--- config.mk ---
export PLATFORM = ihp-sg13g2
export DESIGN_NAME = fifo_stream_reader
export DESIGN_NICKNAME = d
export VERILOG_FILES = /design/src/rtl/fifo_stream_reader.sv
export SDC_FILE = /design/constraint.sdc
export NUM_CORES = 1
export LEC_CHECK = 0
export ABC_AREA = 1
export BUFFER_PORTS_ARGS = -buffer_cell sg13g2_buf_4
export CORE_MARGIN = 24
export CORE_UTILIZATION = 59
export DETAILED_ROUTE_END_ITERATION = 7
export PLACE_DENSITY = 0.95
export SKIP_CTS_REPAIR_TIMING = 1
export SLEW_MARGIN = 25
export SYNTH_ARGS = -nofsm -noshare
export SYNTH_HDL_FRONTEND = slang
export SYNTH_SLANG_ARGS = --single-unit
--- constraint.sdc ---
create_clock -name clk -period 6.3 [get_ports clk]
set_clock_uncertainty 0.1 [all_clocks]
set_input_delay 0.945 -clock clk [delete_from_list [all_inputs] [get_ports clk]]
set_output_delay 0.945 -clock clk [all_outputs]
set_load 0.03 [all_outputs]
--- src/rtl/fifo_stream_reader.sv ---
// fifo_stream_reader: read-side consumer of the dual-clock FIFO, in the FIFO read clock domain.
// It turns the FIFO read/empty/dout interface (dout valid one cycle after read) into a
// valid/ready stream. A 3-entry circular output buffer sustains 1 word/clk. The next read is
// chosen from registered state only, so there is no combinational m_ready -> fifo_read path.
// The stream is framed into fixed-length packets (m_last), and the block counts accepted beats
// and accepted packet ends.
//
// Ports:
//   clk        in   FIFO read-domain clock
//   rst_n      in   asynchronous active-low reset
//   en         in   1 = issue FIFO reads; 0 = no new reads, buffered words still drain
//   fifo_empty in   FIFO read-domain empty flag
//   fifo_dout  in   FIFO data, valid the cycle after fifo_read=1
//   fifo_read  out  registered FIFO read strobe
//   m_data     out  stream data (head of the buffer)
//   m_valid    out  stream valid (buffer not empty)
//   m_ready    in   stream ready; a beat transfers on an edge with m_valid & m_ready
//   m_last     out  last beat of a packet (never set when PKT_LEN = 0)
//   beat_cnt   out  accepted beats, wraps modulo 2**CW
//   pkt_cnt    out  accepted beats with m_last=1, wraps modulo 2**CW
//   occ        out  words held in the output buffer, 0..3
module fifo_stream_reader #(
  parameter int unsigned DW      = 8,
  parameter int unsigned PKT_LEN = 16,
  parameter int unsigned CW      = 32
) (
  input  logic          clk,
  input  logic          rst_n,
  input  logic          en,
  input  logic          fifo_empty,
  input  logic [DW-1:0] fifo_dout,
  output logic          fifo_read,
  output logic [DW-1:0] m_data,
  output logic          m_valid,
  input  logic          m_ready,
  output logic          m_last,
  output logic [CW-1:0] beat_cnt,
  output logic [CW-1:0] pkt_cnt,
  output logic [1:0]    occ
);

  localparam int unsigned IW        = (PKT_LEN > 2) ? $clog2(PKT_LEN) : 1;
  localparam bit          FramingOn = (PKT_LEN != 0);
  localparam logic [IW-1:0] LastIdx = FramingOn ? IW'(PKT_LEN - 1) : '0;

  logic          fifo_read_q, fifo_read_d;
  logic          inflight_q;
  logic [1:0]    occ_q, occ_d;
  logic [1:0]    wr_ptr_q, wr_ptr_d;
  logic [1:0]    rd_ptr_q, rd_ptr_d;
  logic [DW-1:0] mem_q [3];
  logic [IW-1:0] idx_q, idx_d;
  logic [CW-1:0] beat_cnt_q, beat_cnt_d;
  logic [CW-1:0] pkt_cnt_q, pkt_cnt_d;
  logic          push, pop, head_last;
  logic [2:0]    fill;

  function automatic logic [1:0] ptr_inc(input logic [1:0] p);
    return (p == 2'd2) ? 2'd0 : p + 2'd1;
  endfunction

  always_comb begin
    push      = inflight_q;
    head_last = FramingOn && (idx_q == LastIdx);
    pop       = (occ_q != 2'd0) && m_ready;

    occ_d    = occ_q + 2'(push) - 2'(pop);
    wr_ptr_d = push ? ptr_inc(wr_ptr_q) : wr_ptr_q;
    rd_ptr_d = pop ? ptr_inc(rd_ptr_q) : rd_ptr_q;

    // Words held after this edge plus the read now becoming in flight; a new read is allowed
    // only if that leaves room, so held + in flight + issued never exceeds 3.
    fill        = {1'b0, occ_d} + {2'b00, fifo_read_q};
    fifo_read_d = en && !fifo_empty && (fill < 3'd3);

    idx_d = idx_q;
    if (!FramingOn) begin
      idx_d = '0;
    end else if (pop) begin
      idx_d = head_last ? '0 : idx_q + IW'(1);
    end

    beat_cnt_d = beat_cnt_q + CW'(pop);
    pkt_cnt_d  = pkt_cnt_q + CW'(pop && head_last);
  end

  always_ff @(posedge clk or negedge rst_n) begin
    if (!rst_n) begin
      fifo_read_q <= 1'b0;
      inflight_q  <= 1'b0;
      occ_q       <= 2'd0;
      wr_ptr_q    <= 2'd0;
      rd_ptr_q    <= 2'd0;
      idx_q       <= '0;
      beat_cnt_q  <= '0;
      pkt_cnt_q   <= '0;
      for (int i = 0; i < 3; i++) begin
        mem_q[i] <= '0;
      end
    end else begin
      fifo_read_q <= fifo_read_d;
      inflight_q  <= fifo_read_q;
      occ_q       <= occ_d;
      wr_ptr_q    <= wr_ptr_d;
      rd_ptr_q    <= rd_ptr_d;
      idx_q       <= idx_d;
      beat_cnt_q  <= beat_cnt_d;
      pkt_cnt_q   <= pkt_cnt_d;
      if (push) begin
        mem_q[wr_ptr_q] <= fifo_dout;
      end
    end
  end

  assign fifo_read = fifo_read_q;
  assign m_valid   = (occ_q != 2'd0);
  assign m_data    = mem_q[rd_ptr_q];
  assign m_last    = m_valid && head_last;
  assign beat_cnt  = beat_cnt_q;
  assign pkt_cnt   = pkt_cnt_q;
  assign occ       = occ_q;

endmodule

==> results of run 1 <==
cell usage in the layout, fill, tap and decap left out:
master    count
dfrbpq_1    100
inv_1        58
nand3_1      20
nor2_2        2
xnor2_1      26
buf_4        90
nor3_1        3
nand4_1      10
nor3_2       12
nand2_1      61
nor2_1       21
buf_1        24
o21ai_1      37
and2_1        1
a22oi_1       1
a21oi_1      10
xor2_1       22
buf_8        16
nor2b_1      22
where the power goes:
group,switching [mW],internal (mW)
Clock,0.152,0.197
Combinational,0.248,0.169
Sequential,0.0658,1.05
layer usage:
layer   wire length [um]  up-vias
Metal1                 -     1625
Metal2              7722     1452
Metal3              6038       58
Metal4               244        0
Metal5                 0        -
Yosys cell counts (all sizes together):
| master | number |
|---|---|
| dfrbpq | 100 |
| nand2 | 61 |
| inv | 46 |
| o21ai | 37 |
| xnor2 | 26 |
| nor2 | 23 |
| nor2b | 22 |
| xor2 | 22 |
| nand3 | 20 |
| nor3 | 15 |
| a21oi | 10 |
| nand4 | 10 |
| buf | 6 |
| a22oi | 1 |
| and2 | 1 |
logic make-up (layout without fill, tap and decap cells):
kind of cell	count (synthesis)	after routing
AND/OR/NAND/NOR	152	152
flip-flops	100	100
buffers and inverters	52	188
AO/OA/AOI/OAI	48	48
XOR/XNOR	48	48
state kept, by name (all words and copies together), names as in the netlist:
name,flops
mem_q,24
occ,2
inflight_q,1
pkt_cnt,32
idx_q,4
fifo_read,1
rd_ptr_q,2
beat_cnt,32
wr_ptr_q,2
layout make-up:
cell class / count / area share (%)
clock inverter: 12 / 0.6843
timing repair buffer: 113 / 15.36
sequential: 100 / 51.32
inverter: 46 / 2.623
multi-input combinational: 248 / 25.91
clock buffer: 17 / 4.106
per-stage QoR:
stage	worst slack, ns	cell area, um^2	cells
after floorplan	2.652	7666	400
after global placement	2.343	9088	507
after detailed placement	2.074	9088	507
after CTS	2.284	9546	536
after global routing	1.850	9546	536
final	2.224	9546	536
final timing paths:
| path | startpoint | end |
|---|---|---|
| min reg2reg | fifo_read | inflight_q |
| max | m_ready | beat_cnt[31] |
| min in group asynchronous | rst_n | pkt_cnt[26] |
| max reg2reg | occ[0] | beat_cnt[31] |
| max in group asynchronous | rst_n | beat_cnt[27] |
| min | fifo_read | inflight_q |
==> reports/qor.csv, run 1 <==
stage;metric;value;unit
grt;antenna_found_initial;0;
sta;rsz0062_at_grt;no;
clock_tree;cts_buffers;17;
drt;drc_errors;0;
finish;fillCellCount;468;
synthesis;yosysSeqAreaShare;63.91;%
setup_path;cp_num_buf_inv;2;
placed_design;dp_hpwl;11110;um
floorplan;design.die.area;0.02624;mm^2
floorplan;ioPinCount;90;
pwr;ir_worst_vdd;4468;uV
setup_path;crit_cells;17;
setup_path;crit_path_end_kind;flop;
finish;area_delta_synth_final;24.52;%
drt;post_drt_via_cell_ratio;5.849;
synthesis;synth-xor-area-share;9.089;%
sta;drv_slew;0;
job;cap_violations;0;
setup_path;cpPeakStageDelay;0.29;ns
drt;vias;3135;
sta;final_hold_viol_count;0;
clock_tree;cts_sinks;100;
drt;routed_wl;14010;um
setup_path;rr_worst_depth;16;
sta;post-route-period-util;64.69;%
setup_path;arrival;4.19;ns
synthesis;synthSimpleGateAreaFrac;17.47;%
synthesis;synth-compound-area-share;5.704;%
floorplan;taps;0;
drt;drtPass1Iterations;4;
synthesis;yosys-top-cells-area;dfrbpq_1 (64%), nand2_1 (5.8%), xnor2_1 (4.9%);
grt;grt_util_metal4;0.08622;%
placed_design;io_buffer_count;89;
finish;diodes;0;
setup_path;rrSetupSlack;2.66;ns
pwr;p_per_area;197.2;mW/mm^2
floorplan;die_w;162.0;um
status;violations;fanout limit;
synthesis;synth_top_area_share;63.91;%
clock_tree;cts_tree;done;
clock_tree;cts.path.max_buffers;2;
placed_design;place.gp.congestion;0.5457;
floorplan;initial_utilization;61.47;%
finish;regArea;0.004899;mm^2
sta;fin_setup_tns;0;ns
synthesis;yosysUniqueCellTypes;17;
grt;grtUsagemetal3;11.18;%
sta;clock.fmax;0.2454;GHz
setup_path;cp_common_cell;nor3_2;
synthesis;yosys.area.top_type;dfrbpq_1;
drt;drt_iter0_markers;204;
setup_path;path_max_fanout;5;
finish;fin_util;76.55;%
clock_tree;clkSlewWorstSetupHoldPaths;0.04;ns
setup_path;required;6.41;ns
synthesis;syn-instance-count;400;
sta;drv_fanout;1;
grt;grt-ovfl-total;0;
floorplan;die_y;162.0;um
synthesis;syn-num-nets;413;
setup_path;slowest_stage;nand4_1;
synthesis;ys_ff_latch;100;
grt;track_usage;7.356;%
status;status;complete, but fails checks;
setup_path;crit_path_start_kind;primary input;
finish;drive_gt1_share;22.39;%
clock_tree;h-tree-depth;4;
grt;grt_pass1_wl;21690;um
synthesis;synth_comb_area_leader;simple AND/OR/NAND/NOR gates;
synthesis;syn_avg_cell_area;19.16;um^2
finish;nNetsFinal;539;
grt;grt_pass1_vias;3237;
floorplan;core-area;0.01247;mm^2
grt;grt-busiest-layer;Metal2;
pwr;p_leak;264.0;nW
clock_tree;cts_root_buf;buf_4;
drt;wire_per_inst;26.13;um
sta;setup_viol;0;
worst_hold_path;min_path_type;flop to flop;
setup_path;critPathKind;primary input to flop;
synthesis;synth_mux_area_share;0;%
setup_path;crit_family;simple AND/OR/NAND/NOR gates;
grt;grt_max_degree;17;
setup_path;crit_chain;buf_4, inv_1, nor3_2, nand4_1, nor3_2, nand4_1, nor3_2, nand4_1, nor3_2, nand4_1, nor3_2, nand4_1, nor3_2, nand3_1, nor3_1, nand3_1, nand2_1;
sta;period_needed;4.076;ns
finish;multiInputGateArea;0.002473;mm^2
sta;max_slew_margin;84.68;%
pwr;total_power;1.883;mW
worst_hold_path;whs_path_depth;0;
sta;holdWs;0.1361;ns
drt;antenna_left;0;
sta;tightest_slew;0.3841;ns
floorplan;num_rows;29;
synthesis;yosys_warnings;1;
clock_tree;clk_latency;0.34;ns
synthesis;syn_area;0.007666;mm^2
grt;use_metal2;19.06;%
(Power assumes the default switching activity.)
==> inputs of run 2 (changes only) <==
Settings changed: ABC_AREA 1 to 0, CORE_UTILIZATION 59 to 50, PLACE_DENSITY 0.95 to 0.88.
Clock period 6.3 ns to 3.4 ns, I/O delays scaled along.
==> run 2 against run 1 <==
Effect of this change:
- the flow still finishes with violations (fanout limit)
- largest power group unchanged
- combinational power increased by 79%
- area after synthesis increased by 6.0%
- cell area increased by 4.4%
- sequential power increased by 81%
- power increased by 82%
- die area increased by 17%
==> reports/qor.csv, run 2 <==
stage;metric;value;unit
floorplan;initial_utilization;51.21;%
sta;final_hold_viol_count;0;
finish;diodes;0;
synthesis;yosysSeqAreaShare;60.30;%
synthesis;syn-num-nets;400;
synthesis;yosysUniqueCellTypes;29;
worst_hold_path;min_path_type;flop to flop;
drt;antenna_left;0;
pwr;p_per_area;344.7;mW/mm^2
sta;clock.fmax;0.5192;GHz
pwr;power.clock.fraction;19.1;%
clock_tree;cts_sinks;100;
setup_path;cp_num_buf_inv;1;
clock_tree;cts_tree;done;
setup_path;crit_family;simple AND/OR/NAND/NOR gates;
clock_tree;clk_latency;0.33;ns
synthesis;synth-main-ff-cell;dfrbpq_1;
placed_design;io_buffer_count;89;
setup_path;crit_cells;4;
sta;fin_setup_tns;0;ns
grt;grt-ovfl-total;0;
grt;track_usage;6.540;%
setup_path;arrival;1.32;ns
floorplan;taps;0;
status;violations;fanout limit;
pwr;p_leak;446.3;nW
setup_path;slowest_stage;nor2b_1;
clock_tree;h-tree-depth;4;
sta;period_needed;1.926;ns
drt;drtPass1Iterations;4;
pwr;ir_worst_vdd;4868;uV
drt;routed_wl;14540;um
synthesis;synth_top_area_share;60.30;%
synthesis;yosys.area.top_type;dfrbpq_1;
floorplan;ioPinCount;90;
finish;stdcell_area;0.009965;mm^2
synthesis;syn_area;0.008125;mm^2
setup_path;rrSetupSlack;1.54;ns
synthesis;syn_avg_cell_area;20.99;um^2
finish;layout.cells.most_common;dfrbpq_1;
setup_path;rr_worst_depth;6;
job;cap_violations;0;
pwr;total_power;3.435;mW
grt;grt_pass1_vias;3354;
setup_path;path_max_fanout;8;
clock_tree;cts_root_buf;buf_4;
sta;drv_slew;0;
finish;layout_common_cells;dfrbpq_1 (100), buf_4 (90), xnor2_1 (44), nand2_1 (29), inv_1 (28);
sta;max_slew_margin;77.88;%
floorplan;design.die.area;0.03079;mm^2
finish;nNetsFinal;523;
synthesis;syn-instance-count;387;
placed_design;place.gp.congestion;0.5412;
placed_design;placed_area;0.009507;mm^2
synthesis;yosys_warnings;1;
setup_path;cp-endpoint;m_data[3];
synthesis;yosys-top-cells-area;dfrbpq_1 (60%), xnor2_1 (7.9%), mux2_1 (5.4%);
setup_path;worstReg2RegStart;idx_q[1];
drt;post_drt_via_cell_ratio;5.992;
pwr;seqPwrFrac;59.1;%
clock_tree;cts.path.max_buffers;2;
synthesis;ys_top_cells_by_count;dfrbpq_1 (100), xnor2_1 (44), nand2_1 (29);
finish;fillCellCount;740;
status;status;complete, but fails checks;
pwr;combinationalPowerShare;21.7;%
sta;setup_viol;0;
drt;drc_errors;0;
pwr;p_sw_share;23.18;%
setup_path;cpPeakStageDelay;0.38;ns
setup_path;reg2reg_to;pkt_cnt[29];
drt;drt_iter0_markers;156;
sta;post-route-period-util;56.65;%
clock_tree;clkSlewWorstSetupHoldPaths;0.04;ns
synthesis;yosys.cell_count.top_type;dfrbpq_1;
pwr;p_switching;0.7961;mW
sta;rsz0062_at_grt;no;
clock_tree;cts_buffers;17;
grt;grt_pass1_wl;22960;um
setup_path;crit_path_start_kind;flop;
floorplan;die_y;175.5;um
finish;multiInputGateArea;0.003046;mm^2
placed_design;dp_hpwl;11310;um
sta;drv_fanout;1;
setup_path;required;2.79;ns
pwr;internal-power;2.638;mW
finish;area_delta_synth_final;22.64;%
finish;regArea;0.004899;mm^2
floorplan;die_w;175.5;um
floorplan;core-area;0.01587;mm^2
setup_path;critPathLaunch;rd_ptr_q[1];
grt;antenna_found_initial;0;
setup_path;crit_chain;nor2b_1, nand2_1, o21ai_1, buf_4;
drt;vias;3116;
floorplan;num_rows;33;
setup_path;crit_path_end_kind;output port;
finish;drive_gt1_share;21.35;%
synthesis;ys_ff_latch;100;
drt;wire_per_inst;27.96;um
setup_path;critPathKind;flop to output port;
sta;tightest_slew;0.5546;ns
grt;grt_max_degree;17;
-- run 2: cell types whose count changed in the layout (fill, tap and decap cells not counted), moves of 8 or more --
cell / previous run / this run
nand2_1: 61 / 29
inv_1: 58 / 28
mux2_1: 0 / 24
o21ai_1: 37 / 13
xnor2_1: 26 / 44
and3_1: 0 / 10
nor3_2: 12 / 3
nor2b_1: 22 / 14
nor3_1: 3 / 11
-- run 2: worst min path at each step --
stage               startpoint    endpoint  depth (start not counted)
finish               fifo_read  inflight_q                          0
global route         fifo_read  inflight_q                          0
CTS                  fifo_read  inflight_q                          0
detailed placement   fifo_read  inflight_q                          0
global placement     fifo_read  inflight_q                          0
floorplan             idx_q[3]    idx_q[3]                          1
-- run 2: kinds of logic (layout without fill, tap and decap cells) --
kind of cell    count (synthesis)  count (layout)  synth area share, %
compound gates                 25              25                2.858
xor+xnor                       71              71                12.68
buf+inv                        26             159                2.211
flops                         100             100                60.30
mux                            24              24                5.360
simple gates                  141             141                16.59
-- run 2: power by group through the flow --
stage	Sequential, mW	Combinational (mW)	Clock [mW]
finish	2.03	0.746	0.657
global route	2.05	0.805	0.715
CTS	2.03	0.755	0.674
detailed placement	2.05	0.753	0
global placement	2.04	0.731	0
floorplan	2.07	0.424	0
-- run 2: worst register-to-register path, stage by stage, from the launching register on --
cell and delay, ns:
dfrbpq_1 0.21, nand4_1 0.30, nor3_2 0.30, nand4_1 0.38, buf_1 0.20, nor3_1 0.14, xnor2_1 0.11
-- run 2: area by class of cell --
type	count	share of cell area, %
sequential	100	49.16
clock buffer	17	3.933
timing repair buffer	114	14.80
inverter	16	0.8740
multi-input combinational	261	30.57
clock inverter	12	0.6555
-- run 2: layer usage --
metal	GRT usage [%]	vias up	routed length [um]
Metal5	0	-	0
Metal1	-	1647	-
Metal4	0	0	152
Metal3	10.00	37	6359
Metal2	16.93	1432	8026
-- run 2: stage by stage --
stage / instances / util [%] / hold slack (ns) / setup WS (ns)
2_1_floorplan: 387 / - / 0.1562 / 1.790
3_3_place_gp: 491 / 59.92 / 0.1431 / 1.341
3_5_place_dp: 491 / 59.92 / 0.1551 / 1.282
4_1_cts: 520 / 62.80 / 0.1699 / 1.459
5_1_grt: 520 / 62.80 / 0.1858 / 1.344
6_report: 520 / 62.80 / 0.1645 / 1.474
==> inputs of run 3 (changes only) <==
Clock period 3.4 ns to 1.6 ns, I/O delays scaled along.
==> run 3 against run 2 <==
Effect of this change:
- the run still ends with fanout limit unresolved
- power grew 110%
- flip-flop and latch count stayed put
- critical endpoint is now m_data[6]
- core utilization rose by 2.4 points
- first-iteration DRC count fell by 3.8%
- cell count rose by 5.8%
- register-to-register slack got worse by 1.4 ns
- cell area up 3.8%
- worst hold slack worse by 0.071 ns
- global-route usage hardly changed
- sequential share of layout area is 1.8 points lower
- worst setup slack worse by 1.4 ns
- largest power group unchanged
==> reports/qor.csv, run 3 (same netlist as run 2, synthesis figures left out) <==
stage;metric;value;unit
pwr;p_leak;435.7;nW
pwr;power.clock.fraction;18.9;%
pwr;combinationalPowerShare;22.3;%
job;cap_violations;0;
worst_hold_path;min_path_type;primary input to flop;
clock_tree;cts_root_buf;buf_4;
placed_design;dp_hpwl;11510;um
clock_tree;cts_sinks;100;
grt;grt_pass1_wl;22770;um
placed_design;place.gp.congestion;0.5415;
clock_tree;cts_buffers;17;
floorplan;ioPinCount;90;
floorplan;num_rows;33;
sta;rsz0062_at_grt;no;
sta;max_slew_margin;87.95;%
setup_path;crit_path_end_kind;output port;
drt;wire_per_inst;26.94;um
pwr;internal-power;5.644;mW
sta;period_needed;1.484;ns
finish;layout.cells.most_common;dfrbpq_1;
pwr;p_switching;1.689;mW
grt;grt_max_degree;17;
drt;routed_wl;14820;um
pwr;p_per_area;708.8;mW/mm^2
drt;post_drt_via_cell_ratio;5.889;
floorplan;initial_utilization;51.21;%
pwr;ir_worst_vdd;10670;uV
sta;tightest_slew;0.3022;ns
setup_path;path_max_fanout;8;
floorplan;taps;0;
sta;drv_slew;0;
grt;antenna_found_initial;0;
grt;grt-ovfl-total;0;
status;status;complete, but fails checks;
finish;fin_util;65.21;%
clock_tree;clk_latency;0.34;ns
drt;highest_layer;Metal4;
pwr;p_sw_share;23.03;%
setup_path;critPathKind;flop to output port;
sta;setup_viol;0;
setup_path;arrival;1.14;ns
grt;track_usage;6.492;%
drt;routedLengthmetal2;8254;um
finish;diodes;0;
floorplan;design.die.area;0.03079;mm^2
drt;drc_errors;0;
sta;clock.fmax;0.6739;GHz
status;violations;fanout limit;
finish;fillCellCount;682;
drt;wl_metal3;6310;um
finish;final_cells;550;
drt;drtPass1Iterations;4;
setup_path;crit_path_start_kind;flop;
clock_tree;clkSlewWorstSetupHoldPaths;0.04;ns
clock_tree;cts_tree;done;
clock_tree;cts.path.max_buffers;2;
finish;nNetsFinal;553;
setup_path;required;1.26;ns
floorplan;die_y;175.5;um
pwr;seqPwrFrac;58.8;%
placed_design;place_inst;503;
sta;drv_fanout;1;
finish;drive_gt1_share;22.18;%
drt;vias;3239;
pwr;total_power;7.334;mW
drt;drt_iter0_markers;150;
placed_design;io_buffer_count;89;
drt;wl_metal4;252;um
sta;post-route-period-util;92.74;%
sta;fin_setup_tns;0;ns
drt;antenna_left;0;
floorplan;die_w;175.5;um
clock_tree;h-tree-depth;4;
finish;layout_common_cells;dfrbpq_1 (100), buf_4 (91), xnor2_1 (44), buf_1 (34), nand2_1 (29);
sta;holdWs;0.09324;ns
grt;grt_pass1_vias;3295;
finish;area_delta_synth_final;27.36;%
floorplan;core-area;0.01587;mm^2
sta;final_hold_viol_count;0;
## run 3: power groups by stage
| stage | clock (mW) | sequential [mW] | combinational [mW] |
|---|---|---|---|
| finish | 1.39 | 4.31 | 1.63 |
| floorplan | 0 | 4.39 | 0.900 |
| global route | 1.52 | 4.36 | 1.76 |
| global placement | 0 | 4.32 | 1.58 |
| detailed placement | 0 | 4.35 | 1.62 |
| CTS | 1.42 | 4.31 | 1.63 |
## run 3: worst max-delay path, stage by stage, from the launching register on
cell,delay [ns]
dfrbpq_1,0.22
nor2b_1,0.12
buf_2,0.15
nand2_1,0.09
o21ai_1,0.07
buf_4,0.15
## run 3: worst paths after layout
check	startpoint	end	slack [ns]	cells past startpoint
setup / recovery	rd_ptr_q[1]	m_data[6]	0.12	5
hold / removal	m_ready	occ[1]	0.09	4
setup reg to reg	occ[0]	pkt_cnt[16]	0.14	7
hold reg to reg	fifo_read	inflight_q	0.15	0
max in group asynchronous	rst_n	beat_cnt[29]	0.61	4
min in group asynchronous	rst_n	mem_q[0]	0.41	2
## run 3: area by class of cell
type / instances / area [um^2] / share of cell area (%)
Clock inverter: 12 / 65.32 / 0.6312
Sequential cell: 100 / 4899 / 47.34
Timing Repair Buffer: 144 / 1843 / 17.82
Clock buffer: 17 / 391.9 / 3.787
Inverter: 16 / 87.09 / 0.8417
Multi-Input combinational cell: 261 / 3061 / 29.58
## run 3: through the flow
step	setup WS, ns	instance area, um^2
global route	0.03422	10350
floorplan	0.08544	8125
detailed placement	-0.1149	9636
CTS	-0.01500	10090
finish	0.1161	10350
global placement	-0.01455	9636
## run 3: metal layers
metal	vias up	global-route usage, %
Metal2	1479	16.85
Metal3	47	9.903
Metal1	1713	-
Metal4	0	0
Metal5	-	0
